$ cat config.mk
export PLATFORM = ihp-sg13g2
export DESIGN_NAME = xgmii_tx_width_adapter
export DESIGN_NICKNAME = d
export VERILOG_FILES = /design/src/rtl/xgmii_pkg.sv /design/src/rtl/xgmii_word_fifo.sv /design/src/rtl/xgmii_tx_width_adapter.sv
export SDC_FILE = /design/constraint.sdc
export NUM_CORES = 1
export LEC_CHECK = 0
export BUFFER_PORTS_ARGS = -buffer_cell sg13g2_buf_2
export CORE_ASPECT_RATIO = 1.1
export CORE_UTILIZATION = 50
export DETAILED_ROUTE_END_ITERATION = 8
export PLACE_DENSITY = 0.68
export SKIP_CTS_REPAIR_TIMING = 1
export SYNTH_ARGS = -nofsm -noshare
export SYNTH_HDL_FRONTEND = slang
export SYNTH_HIERARCHICAL = 1
export SYNTH_SLANG_ARGS = --single-unit
export TNS_END_PERCENT = 1
$ cat constraint.sdc
create_clock -name i_clk -period 2.47 [get_ports i_clk]
set_clock_uncertainty 0.05 [all_clocks]
set_input_delay 0.6175 -clock i_clk [delete_from_list [all_inputs] [get_ports i_clk]]
set_output_delay 0.6175 -clock i_clk [all_outputs]
set_load 0.05 [all_outputs]
$ cat src/rtl/xgmii_pkg.sv
// Shared XGMII character constants, the buffered word type and a lane-fill helper
// for the TX width adapter.
package xgmii_pkg;

  localparam logic [7:0] XGMII_IDLE  = 8'h07;
  localparam logic [7:0] XGMII_START = 8'hFB;
  localparam logic [7:0] XGMII_TERM  = 8'hFD;
  localparam logic [7:0] XGMII_ERROR = 8'hFE;

  typedef struct packed {
    logic [7:0]  ctrl;
    logic [63:0] data;
  } xgmii_word_t;

  // Places one control character in each of the lowest n_lanes byte lanes; upper lanes stay zero.
  function automatic logic [63:0] replicate_ctrl(input logic [7:0] ch, input int n_lanes);
    logic [63:0] w;
    w = '0;
    for (int i = 0; i < 8; i++) begin
      if (i < n_lanes) w[i*8 +: 8] = ch;
    end
    return w;
  endfunction

endpackage

$ cat src/rtl/xgmii_word_fifo.sv
// Synchronous first-word-fall-through FIFO holding packed XGMII words.
// Writes are ignored when full and reads are ignored when empty.
module xgmii_word_fifo #(
  parameter int DEPTH = 8,
  parameter int WIDTH = 72
) (
  input  logic                     i_clk,
  input  logic                     i_reset_n,
  input  logic                     wr_en,
  input  logic [WIDTH-1:0]         wr_data,
  input  logic                     rd_en,
  output logic [WIDTH-1:0]         rd_data,
  output logic                     full,
  output logic                     empty,
  output logic [$clog2(DEPTH):0]   level
);

  localparam int AW = $clog2(DEPTH);

  logic [WIDTH-1:0] mem [DEPTH];
  logic [AW:0]      wr_ptr;
  logic [AW:0]      rd_ptr;
  logic             do_wr;
  logic             do_rd;

  // Pointers carry one wrap bit so full and empty are distinguishable without a counter.
  assign do_wr   = wr_en && !full;
  assign do_rd   = rd_en && !empty;
  assign empty   = (wr_ptr == rd_ptr);
  assign full    = (wr_ptr[AW] != rd_ptr[AW]) && (wr_ptr[AW-1:0] == rd_ptr[AW-1:0]);
  assign level   = wr_ptr - rd_ptr;
  assign rd_data = mem[rd_ptr[AW-1:0]];

  always_ff @(posedge i_clk or negedge i_reset_n) begin
    if (!i_reset_n) begin
      wr_ptr <= '0;
      rd_ptr <= '0;
    end else begin
      if (do_wr) wr_ptr <= wr_ptr + 1'b1;
      if (do_rd) rd_ptr <= rd_ptr + 1'b1;
    end
  end

  always_ff @(posedge i_clk) begin
    if (do_wr) mem[wr_ptr[AW-1:0]] <= wr_data;
  end

endmodule

$ cat src/rtl/xgmii_tx_width_adapter.sv
// Buffers 64-bit MAC TX words and replays them to the PCS as 32- or 64-bit slots,
// filling gaps with idle and closing underrun frames with an error column.
module xgmii_tx_width_adapter
  import xgmii_pkg::*;
#(
  parameter int OUT_WIDTH  = 32,
  parameter int FIFO_DEPTH = 8,
  parameter int IDLE_FILL  = 1
) (
  input  logic                          i_clk,
  input  logic                          i_reset_n,
  input  logic [63:0]                   s_txd,
  input  logic [7:0]                    s_txc,
  input  logic                          s_valid,
  output logic                          s_ready,
  output logic [OUT_WIDTH-1:0]          o_xgmii_txd,
  output logic [OUT_WIDTH/8-1:0]        o_xgmii_txc,
  output logic                          o_xgmii_valid,
  input  logic                          i_xgmii_pause,
  output logic [$clog2(FIFO_DEPTH):0]   o_fifo_level,
  output logic                          o_underrun
);

  localparam int                   CW        = OUT_WIDTH / 8;
  localparam logic [63:0]          IDLE_WORD = replicate_ctrl(XGMII_IDLE, CW);
  localparam logic [63:0]          ERR_WORD  = replicate_ctrl(XGMII_ERROR, CW);
  localparam logic [OUT_WIDTH-1:0] IDLE_SLOT = IDLE_WORD[OUT_WIDTH-1:0];
  localparam logic [OUT_WIDTH-1:0] ERR_SLOT  = ERR_WORD[OUT_WIDTH-1:0];

  xgmii_word_t          wr_word;
  xgmii_word_t          head;
  logic                 fifo_full;
  logic                 fifo_empty;
  logic                 pop;
  logic                 advance;
  logic                 half_sel;
  logic                 in_frame;
  logic [OUT_WIDTH-1:0] slot_txd;
  logic [CW-1:0]        slot_txc;
  logic [OUT_WIDTH-1:0] nxt_txd;
  logic [CW-1:0]        nxt_txc;
  logic                 nxt_valid;
  logic                 nxt_half;
  logic                 nxt_in_frame;
  logic                 nxt_underrun;

  assign wr_word = '{ctrl: s_txc, data: s_txd};
  assign s_ready = !fifo_full;
  assign advance = !i_xgmii_pause || !o_xgmii_valid;

  xgmii_word_fifo #(
    .DEPTH (FIFO_DEPTH),
    .WIDTH (72)
  ) u_fifo (
    .i_clk     (i_clk),
    .i_reset_n (i_reset_n),
    .wr_en     (s_valid),
    .wr_data   (wr_word),
    .rd_en     (pop),
    .rd_data   (head),
    .full      (fifo_full),
    .empty     (fifo_empty),
    .level     (o_fifo_level)
  );

  // In narrow mode the head word is split into a low-lane slot and a high-lane slot.
  generate
    if (OUT_WIDTH == 32) begin : g_half
      assign slot_txd = half_sel ? head.data[63:32] : head.data[31:0];
      assign slot_txc = half_sel ? head.ctrl[7:4]   : head.ctrl[3:0];
    end else begin : g_full
      assign slot_txd = head.data;
      assign slot_txc = head.ctrl;
    end
  endgenerate

  // The head word is only popped once its last slot has been loaded, so the
  // FIFO can never run dry between the two halves of a word.
  always_comb begin
    nxt_txd      = o_xgmii_txd;
    nxt_txc      = o_xgmii_txc;
    nxt_valid    = o_xgmii_valid;
    nxt_half     = half_sel;
    nxt_in_frame = in_frame;
    nxt_underrun = 1'b0;
    pop          = 1'b0;
    if (advance) begin
      if (!fifo_empty) begin
        nxt_txd   = slot_txd;
        nxt_txc   = slot_txc;
        nxt_valid = 1'b1;
        if (OUT_WIDTH == 32) begin
          pop      = half_sel;
          nxt_half = !half_sel;
        end else begin
          pop = 1'b1;
        end
        for (int i = 0; i < CW; i++) begin
          if (slot_txc[i]) begin
            if (slot_txd[i*8 +: 8] == XGMII_START) nxt_in_frame = 1'b1;
            else if (slot_txd[i*8 +: 8] == XGMII_TERM) nxt_in_frame = 1'b0;
          end
        end
      end else if (in_frame) begin
        nxt_txd      = ERR_SLOT;
        nxt_txc      = '1;
        nxt_valid    = 1'b1;
        nxt_underrun = 1'b1;
        nxt_in_frame = 1'b0;
      end else begin
        nxt_txd   = IDLE_SLOT;
        nxt_txc   = '1;
        nxt_valid = (IDLE_FILL != 0);
      end
    end
  end

  always_ff @(posedge i_clk or negedge i_reset_n) begin
    if (!i_reset_n) begin
      o_xgmii_txd   <= IDLE_SLOT;
      o_xgmii_txc   <= '1;
      o_xgmii_valid <= 1'b0;
      o_underrun    <= 1'b0;
      half_sel      <= 1'b0;
      in_frame      <= 1'b0;
    end else begin
      o_xgmii_txd   <= nxt_txd;
      o_xgmii_txc   <= nxt_txc;
      o_xgmii_valid <= nxt_valid;
      o_underrun    <= nxt_underrun;
      half_sel      <= nxt_half;
      in_frame      <= nxt_in_frame;
    end
  end

endmodule
Word level (Yosys, flattened, before mapping)

Memories as Yosys holds them, arrays and structs flattened.
Cells that the tools add are included.

Bits in latches: 0
Input port bits: 76
Register bits: 48
Bits in writable memories: 576
Output and inout port bits: 43
Memories: 1
Memory bits (read-only): 0

Memories:

| memory     | words | bits a word | read ports | clocked after Yosys merged registers in | write ports | RTL line              | text |
|---|---|---|---|---|---|---|---|
| u_fifo.mem | 8     | 72          | 1          | 0                                       | 1           | xgmii_word_fifo.sv:20 | `logic [WIDTH-1:0] mem [DEPTH];` |

Muxes and demuxes: 25
Div/mod/pow operators: 0
Add/sub/neg operators: 3
Equality and inequality tests: 11
Bitwise logic cells: 1
Order comparisons: 0
Reduce and logical (&&, ||, !) cells: 10
Multiply operators: 0
Shift operators: 0

Operators by type and width:

| kind                | count |
|---|---|
| $mux 32             | 3 |
| $eq 8x8->1 const B  | 8 |
| $mux 1              | 20 |
| $add 4x1->4 const B | 2 |
| $mux 4              | 2 |
| $logic_not 1->1     | 5 |
| $eq 4x4->1          | 1 |
| $sub 4x4->4         | 1 |
| $eq 3x3->1          | 1 |
| $logic_and 1x1->1   | 3 |
| $reduce_and 2->1    | 1 |
| $logic_or 1x1->1    | 1 |
| $ne 1x1->1          | 1 |
| $not 1->1           | 1 |

Logic depth before layout (Yosys ltp)

Gate-level depths: netlist of the first run.
An unclocked memory read counts as a cell.

Depth after elaboration: 16
Depth in mapped cells: 12
Gate-level depth less buffers: 9

By module

The synthesis of the first run kept the hierarchy.

Modules (own cells, without submodules):

| module                 | cells each | times used | area each (um^2) |
|---|---|---|---|
| xgmii_word_fifo        | 1630       | 1          | 49812.5 |
| xgmii_tx_width_adapter | 297        | 1          | 4450.0 |

Worst setup path before layout of the first run

No wires, ideal clock.

Kind: flip-flop to flip-flop
Start point: reg u_fifo.wr_ptr[0]
End point: reg u_fifo.rd_ptr[3]
Cell stages (with the launch flop): 12
Path slack: 0.416 ns
Setup time: 0.122 ns
Data arrival time: 1.882 ns
Data required time: 2.298 ns
Cells stage by stage: dfrbpq_1 buf_8 xor2_1 nor3_1 buf_1 and2_1 buf_2 buf_1 nor3_1 nand4_1 a21o_1 mux2_1

Cells in the longest elaborated chain, start to end: 4
Elaborated cells between the ends (all ways): 5
Classes of those cells: eq/ne (1); mux (2); reduce/logical (2)

RTL lines:

| element                | RTL line                     | text |
|---|---|---|
| from (decl)            | xgmii_word_fifo.sv:21        | `logic [AW:0] wr_ptr;` |
| from (signal assigned) | xgmii_word_fifo.sv:39        | `if (do_wr) wr_ptr <= wr_ptr + 1'b1;` |
| $eq 4x4->1             | xgmii_word_fifo.sv:29        | `assign empty = (wr_ptr == rd_ptr);` |
| net fifo_empty         | xgmii_tx_width_adapter.sv:33 | `logic fifo_empty;` |
| $mux 1                 | xgmii_tx_width_adapter.sv:88 | `if (!fifo_empty) begin` |
| $mux 1                 | xgmii_tx_width_adapter.sv:87 | `if (advance) begin` |
| net pop                | xgmii_tx_width_adapter.sv:34 | `logic pop;` |
| $logic_and 1x1->1      | xgmii_word_fifo.sv:28        | `assign do_rd = rd_en && !empty;` |
| to (signal assigned)   | xgmii_word_fifo.sv:40        | `if (do_rd) rd_ptr <= rd_ptr + 1'b1;` |
| to (decl)              | xgmii_word_fifo.sv:22        | `logic [AW:0] rd_ptr;` |

The timed path passes the listed nets, and every way through them passes these cells.
A chain may end at the register's enable or synchronous reset.

Worst setup path after layout of the first run

Start point: reg u_fifo.rd_ptr[0]
End point: out o_fifo_level[3]

Cells in the longest elaborated chain, start to end: 1

RTL lines:

| element     | RTL line                     | text |
|---|---|---|
| $sub 4x4->4 | xgmii_word_fifo.sv:31        | `assign level = wr_ptr - rd_ptr;` |
| to (decl)   | xgmii_tx_width_adapter.sv:20 | `output logic [$clog2(FIFO_DEPTH):0] o_fifo_level,` |

Every way passes these cells.

==> results of run 1 <==
[metrics by stage]
| stage | cell area, um^2 | worst slack (ps) | hold slack, ps | instances | power [mW] |
|---|---|---|---|---|---|
| final | 62500 | 217 | 238 | 2739 | 46.1 |
| after global routing | 62500 | 51.4 | 256 | 2739 | 47.9 |
| after CTS | 62500 | 52.6 | 235 | 2739 | 46.2 |
| after detailed placement | 58100 | 337 | 228 | 2642 | 37.4 |
| after global placement | 58100 | 295 | 229 | 2642 | 37.1 |
| after floorplan | 58400 | 416 | 243 | 2502 | 33.5 |
[worst min-delay path, stage by stage (launching register included)]
cell and delay, ps:
sg13g2_dfrbpq_1 180, sg13g2_nand2_1 40, sg13g2_o21ai_1 40
[metal layers]
layer | vias to the layer above | track usage, % | share of wire [%]
Metal4 | 12 | 0.118 | 1.2
Metal1 | 8724 | - | -
Metal3 | 172 | 17.8 | 49
Metal5 | - | 0.0463 | 0.23
Metal2 | 7817 | 21.6 | 49
[area by class of cell]
cell class	count	share of cell area (%)
Tie cell	577	6.70
Multi-Input combinational cell	1054	32.0
Clock buffer	97	7.04
Inverter	39	0.363
Sequential cell	624	48.9
Timing Repair Buffer	348	5.06
[worst min-delay path by stage]
stage / startpoint / end / slack [ps] / depth (start not counted)
finish: o_xgmii_txd[5] / o_xgmii_txd[5] / 240 / 2
CTS: o_xgmii_txd[4] / o_xgmii_txd[4] / 240 / 2
floorplan: o_xgmii_txd[10] / o_xgmii_txd[10] / 240 / 2
global route: o_xgmii_txd[5] / o_xgmii_txd[5] / 260 / 2
detailed placement: o_xgmii_txd[4] / o_xgmii_txd[4] / 230 / 2
global placement: o_xgmii_txd[31] / o_xgmii_txd[31] / 230 / 2
[power by group]
part | internal (mW) | switching, mW
Combinational | 8.10 | 6.74
Sequential | 20.7 | 1.89
Clock | 5.70 | 2.99
Total | 34.5 | 11.6
[cells by family (layout without fill, tap and decap cells)]
kind of cell / after synthesis / after routing / synth area share, %
DFF: 624 / 624 / 56.3
other: 2 / 577 / 0.0267
buffers and inverters: 247 / 484 / 6.82
and+or+nand+nor: 124 / 124 / 2.13
xor gates and xnor gates: 13 / 13 / 0.348
muxes: 813 / 813 / 32.5
AOI/OAI and AO/OA: 104 / 104 / 1.85
[synth_stat cells, drive strengths merged, types with 11 or more instances]
library cell and number:
a21oi 21, a22oi 18, buf 208, dfrbpq 624, inv 39, mux2 669, mux4 144, nand2 37
nand2b 16, nand4 11, nor2 14, o21ai 57
[cells in the final DEF (no fill, tap or decap), drive strengths merged]
| cell | n |
|---|---|
| a22oi | 18 |
| buf | 445 |
| and3 | 4 |
| a221oi | 1 |
| nand2b | 16 |
| nor4 | 3 |
| nor2b | 9 |
| or2 | 3 |
| tiehi | 577 |
| and2 | 5 |
| nand3 | 6 |
| nor2 | 14 |
| nor3 | 4 |
| or4 | 3 |
| mux2 | 669 |
| nand4 | 11 |
| nand2 | 37 |
| xor2 | 6 |
| and4 | 4 |
| inv | 39 |
| or3 | 1 |
| dfrbpq | 624 |
| o21ai | 57 |
| a21oi | 21 |
| nand3b | 4 |
| mux4 | 144 |
| xnor2 | 7 |
| a21o | 7 |
[state kept, by name, indices dropped and copies added, names as in the netlist]
register / count
o_xgmii_valid: 1
o_xgmii_txc: 4
in_frame: 1
u_fifo/mem: 576
u_fifo/wr_ptr: 4
u_fifo/rd_ptr: 4
o_xgmii_txd: 32
half_sel: 1
o_underrun: 1
==> metrics.txt, run 1 <==
run status=finished with violations; violated checks=fanout limit; CP Data Required Time=1800 ps; number of gates on the worst path with buffers counted=6; Placeable Area=108000 um^2; H-tree level count=4; vias in the first global route=18.8k; leading area contributor after synthesis=sg13g2_dfrbpq_1; Buf+Inv Stages, Crit Path=2; number of antenna violations at the first check in global routing=0; CTS tree=done; total wire length=100000 um; remaining number of nets flagged by the antenna check after routing=0; Syn Inst Count=1927; ranking of synthesized cells by area=sg13g2_dfrbpq_1 (56%), sg13g2_mux2_1 (22%), sg13g2_mux4_1 (10%); DR vias/cell=6.11; Setup violations, final=0; final net count=2815; pin count of the biggest net entering global routing=17; post-DR wirelength/cell=36.5 um; setup slack of the worst register-to-register path=320 ps; Setup Total Neg Slack=0 ps; sequential standard cell area=30600 um^2; DRC viols=0; Max Root-Sink Buffers=3; Crit Reg-Reg Startpoint=u_fifo/rd_ptr[0]; area growth from synthesis to layout=15.2%; Total Routing Usage GR=9.83%; global-route wire length before repair=149000 um; area occupied by multi-input gates=20000 um^2; global-route congestion overflow total=0; reported leakage power=3330 nW; number of fill cells=5098; count of routing violations after the opening detailed-route iteration=621; areal power density over the cells=737 nW/um^2; kind of cell adding the most delay to the critical path=buffers and inverters; Ys Warns=4; final hold viol count=0; crit path max-delay cell type=sg13g2_buf_2; count of port buffers added during placement=118; wire length on Metal4=1240 um; cell count of the worst reg-to-reg path=12; diodes inserted=0; fraction of the yosys area taken by sequential cells=56.3%; critical register-to-register path endpoint=in_frame; DIE AREA=133000 um^2; Worst Max-Slew Pin Slew=390 ps; die outline height=381 um; Worst setup SP type=flop; CP endpoint kind=primary output; DIE WIDTH=349 um; fraction of final layout cells with drive strength greater than 1=11.2%; unrepaired setup endpoints after global routing=no; Worst Path Max Fanout=7; endpoint of the worst setup timing path=o_fifo_level[3]; max cap viols=0; Worst VDD drop=22.1 mV; Metal3 wirelength from detailed routing=49400 um; first-pass detailed-route iteration total=5; fraction of post-synthesis cell area in the top cell type by area=56.3%; root cell of the clock tree=sg13g2_buf_16; Slew headroom=84.4%; synthesis-stage register bit count=624; CTS clock-pin slew for the worst setup and hold paths=20 ps; maximum clock rate=0.444 GHz; FP Rows=91; launch point of the worst path=u_fifo/rd_ptr[0]; max-fanout violation count=1; Hold WC Path Type=reg2reg; number of buffers created by CTS=95; combined area of all synthesized cells=54300 um^2; # Taps=0; via count=16.7k; final period demand of the worst path=2250 ps; top flip-flop cell by instance count after synthesis=sg13g2_dfrbpq_1; final core utilization=58.0%; cell-by-cell listing of the critical path=buf_4 > nand2b_1 > o21ai_1 > a221oi_1 > nor4_1 > buf_2; mean area per synthesized cell=28.2 um^2; crit-path max cell delay=220 ps; Worst EP arrival=1590 ps; Metal2 WL=49000 um; Skew-Pair Late Insertion Delay=340 ps; type of the setup path with the least slack=reg2out; GPL Wtd Cong=0.505; CTS sink cnt=624; starting utilization of the core area=50.3%; Distinct cells, synth=36; final count of pins violating max slew=0; final HPWL from detailed placement=76000 um; Boundary Pins=119; final period utilization=91.2%
(Power assumes the default switching activity.)
==> run 2: changes to the inputs <==
- PLACE_DENSITY: 0.68 -> 0.78
==> metrics.txt, run 2 (synthesized netlist as in run 1, its figures left out) <==
maximum clock rate=0.455 GHz (was 0.444 GHz); final count of pins violating max slew=0 (unchanged); final period utilization=88.9% (was 91.2%); crit-path max cell delay=300 ps (was 220 ps); Placeable Area=108000 um^2 (unchanged); Slew headroom=79.0% (was 84.4%); max cap viols=0 (unchanged); sequential standard cell area=30600 um^2 (about the same); violated checks=fanout limit (unchanged); Worst VDD drop=9.00 mV (was 22.1 mV); CTS tree=done (unchanged); Worst Max-Slew Pin Slew=527 ps (was 390 ps); number of buffers created by CTS=95 (unchanged); final hold viol count=0 (unchanged); max-fanout violation count=1 (unchanged); unrepaired setup endpoints after global routing=no (unchanged); DR vias/cell=6.18 (was 6.11); Skew-Pair Late Insertion Delay=340 ps (about the same); most common library cell in the layout ignoring fill and taps=sg13g2_mux2_1 (unchanged); CP Data Required Time=1800 ps (about the same); CTS sink cnt=624 (unchanged); number of fill cells=5087 (was 5098); die outline height=381 um (unchanged); DIE AREA=133000 um^2 (unchanged); # Taps=0 (unchanged); total wire length=100000 um (about the same); Total Routing Usage GR=9.76% (was 9.83%); GPL Wtd Cong=0.510 (was 0.505); reported leakage power=3320 nW (was 3330 nW); final net count=2817 (was 2815); root cell of the clock tree=sg13g2_buf_16 (unchanged); CP endpoint kind=primary output (unchanged); run status=finished with violations (unchanged); global-route congestion overflow total=0 (unchanged); area occupied by multi-input gates=20000 um^2 (unchanged); proportion of power drawn by the clock network=18.6% (was 18.9%); area growth from synthesis to layout=15.9% (was 15.2%); Setup Total Neg Slack=0 ps (unchanged); worst hold slack across all endpoints=232 ps (was 238 ps); H-tree level count=4 (unchanged); count of port buffers added during placement=118 (unchanged); DIE WIDTH=349 um (unchanged); crit path max-delay cell type=sg13g2_dfrbpq_1 (was sg13g2_buf_2); fraction of final layout cells with drive strength greater than 1=12.0% (was 11.2%); max FFs per register=576 (unchanged); final HPWL from detailed placement=76800 um (was 76000 um); remaining number of nets flagged by the antenna check after routing=0 (unchanged); pin count of the biggest net entering global routing=17 (unchanged); starting utilization of the core area=50.3% (unchanged); post-DR wirelength/cell=36.5 um (about the same); count of routing violations after the opening detailed-route iteration=841 (was 621); number of antenna violations at the first check in global routing=0 (unchanged); Switching Fraction=25.3% (was 25.2%); type of the setup path with the least slack=reg2out (unchanged); Hold WC Path Type=reg2reg (unchanged); cell-by-cell listing of the critical path=nand2b_1 > o21ai_1 > a221oi_1 > nor4_1 > buf_2 (was buf_4 > nand2b_1 > o21ai_1 > a221oi_1 > nor4_1 > buf_2); DRC viols=0 (unchanged); final period demand of the worst path=2200 ps (was 2250 ps); CTS clock-pin slew for the worst setup and hold paths=20 ps (about the same); Boundary Pins=119 (unchanged); via count=16.9k (was 16.7k); switching power=11.7 mW (was 11.6 mW); Setup violations, final=0 (unchanged); global-route wire length before repair=148000 um (was 149000 um); Worst setup SP type=flop (unchanged); vias in the first global route=18.9k (was 18.8k); Worst EP arrival=1530 ps (was 1590 ps); internal cell power=34.6 mW (was 34.5 mW); first-pass detailed-route iteration total=5 (unchanged); diodes inserted=0 (unchanged); FP Rows=91 (unchanged); sequential group share of total power=48.7% (was 48.9%); Worst Path Max Fanout=7 (unchanged); share of power burned in combinational logic=32.7% (was 32.2%); Max Root-Sink Buffers=3 (unchanged); leading cell types in the layout, fill and taps excluded=sg13g2_mux2_1 (669), sg13g2_dfrbpq_1 (624), sg13g2_tiehi (577), sg13g2_buf_2 (177), sg13g2_mux4_1 (144) (was sg13g2_mux2_1 (669), sg13g2_dfrbpq_1 (623), sg13g2_tiehi (577), sg13g2_buf_2 (176)); areal power density over the cells=737 nW/um^2 (about the same)
## run 2: cell count changes in the layout (fill, tap and decap cells not counted), sizes merged
cell	change
buf	+2
## run 2: worst max-delay path: cells and delay by family, from the launching register on
family                 cells  cell delay (ps)
buffers and inverters      1              200
AOI/OAI and AO/OA          2              340
and+or+nand+nor            2              340
DFF                        1              300
## run 2: area by class of cell
cell class	instances	share of cell area (%)
repair buffers	350	5.58
tie cells	577	6.66
clock buffers	97	7.00
inverters	39	0.361
multi-input cells	1054	31.8
flip-flops and latches	624	48.6
## run 2: power groups by stage
stage	Clock (mW)	Combinational [mW]	Sequential [mW]
6_report	8.63	15.1	22.5
5_1_grt	9.02	16.0	22.9
2_1_floorplan	0	11.5	22.0
3_5_place_dp	0	14.9	22.6
4_1_cts	8.68	15.1	22.6
3_3_place_gp	0	14.7	22.4
## run 2: per-stage QoR
stage,utilization [%],area (um^2),cells,power (mW),setup WS [ps]
6_report,58.3,62900,2741,46.3,274
5_1_grt,58.3,62900,2741,48.0,132
4_1_cts,58.3,62900,2741,46.3,251
3_5_place_dp,54.2,58500,2644,37.6,365
3_3_place_gp,54.2,58500,2644,37.1,380
2_1_floorplan,-,58400,2502,33.5,416
## run 2: path summary, 6_finish.rpt
path | start | to | slack (ps) | depth (start not counted)
worst max register to register | u_fifo/rd_ptr[0] | in_frame | 310 | 11
max in group asynchronous | i_reset_n | u_fifo/wr_ptr[2] | 1310 | 3
worst max-delay path | u_fifo/rd_ptr[0] | o_fifo_level[3] | 270 | 5
worst min register to register | o_xgmii_txd[28] | o_xgmii_txd[28] | 230 | 2
min in group asynchronous | i_reset_n | in_frame | 530 | 1
worst min-delay path | o_xgmii_txd[28] | o_xgmii_txd[28] | 230 | 2
## run 2: per-layer routing
layer	track usage, %	part of all wire, %	vias to the layer above	wire, um
Metal3	16.9	48	205	47800
Metal5	0.126	0.38	-	382
Metal1	-	-	8729	-
Metal2	22.3	50	7996	50500
Metal4	0.175	1.4	15	1410
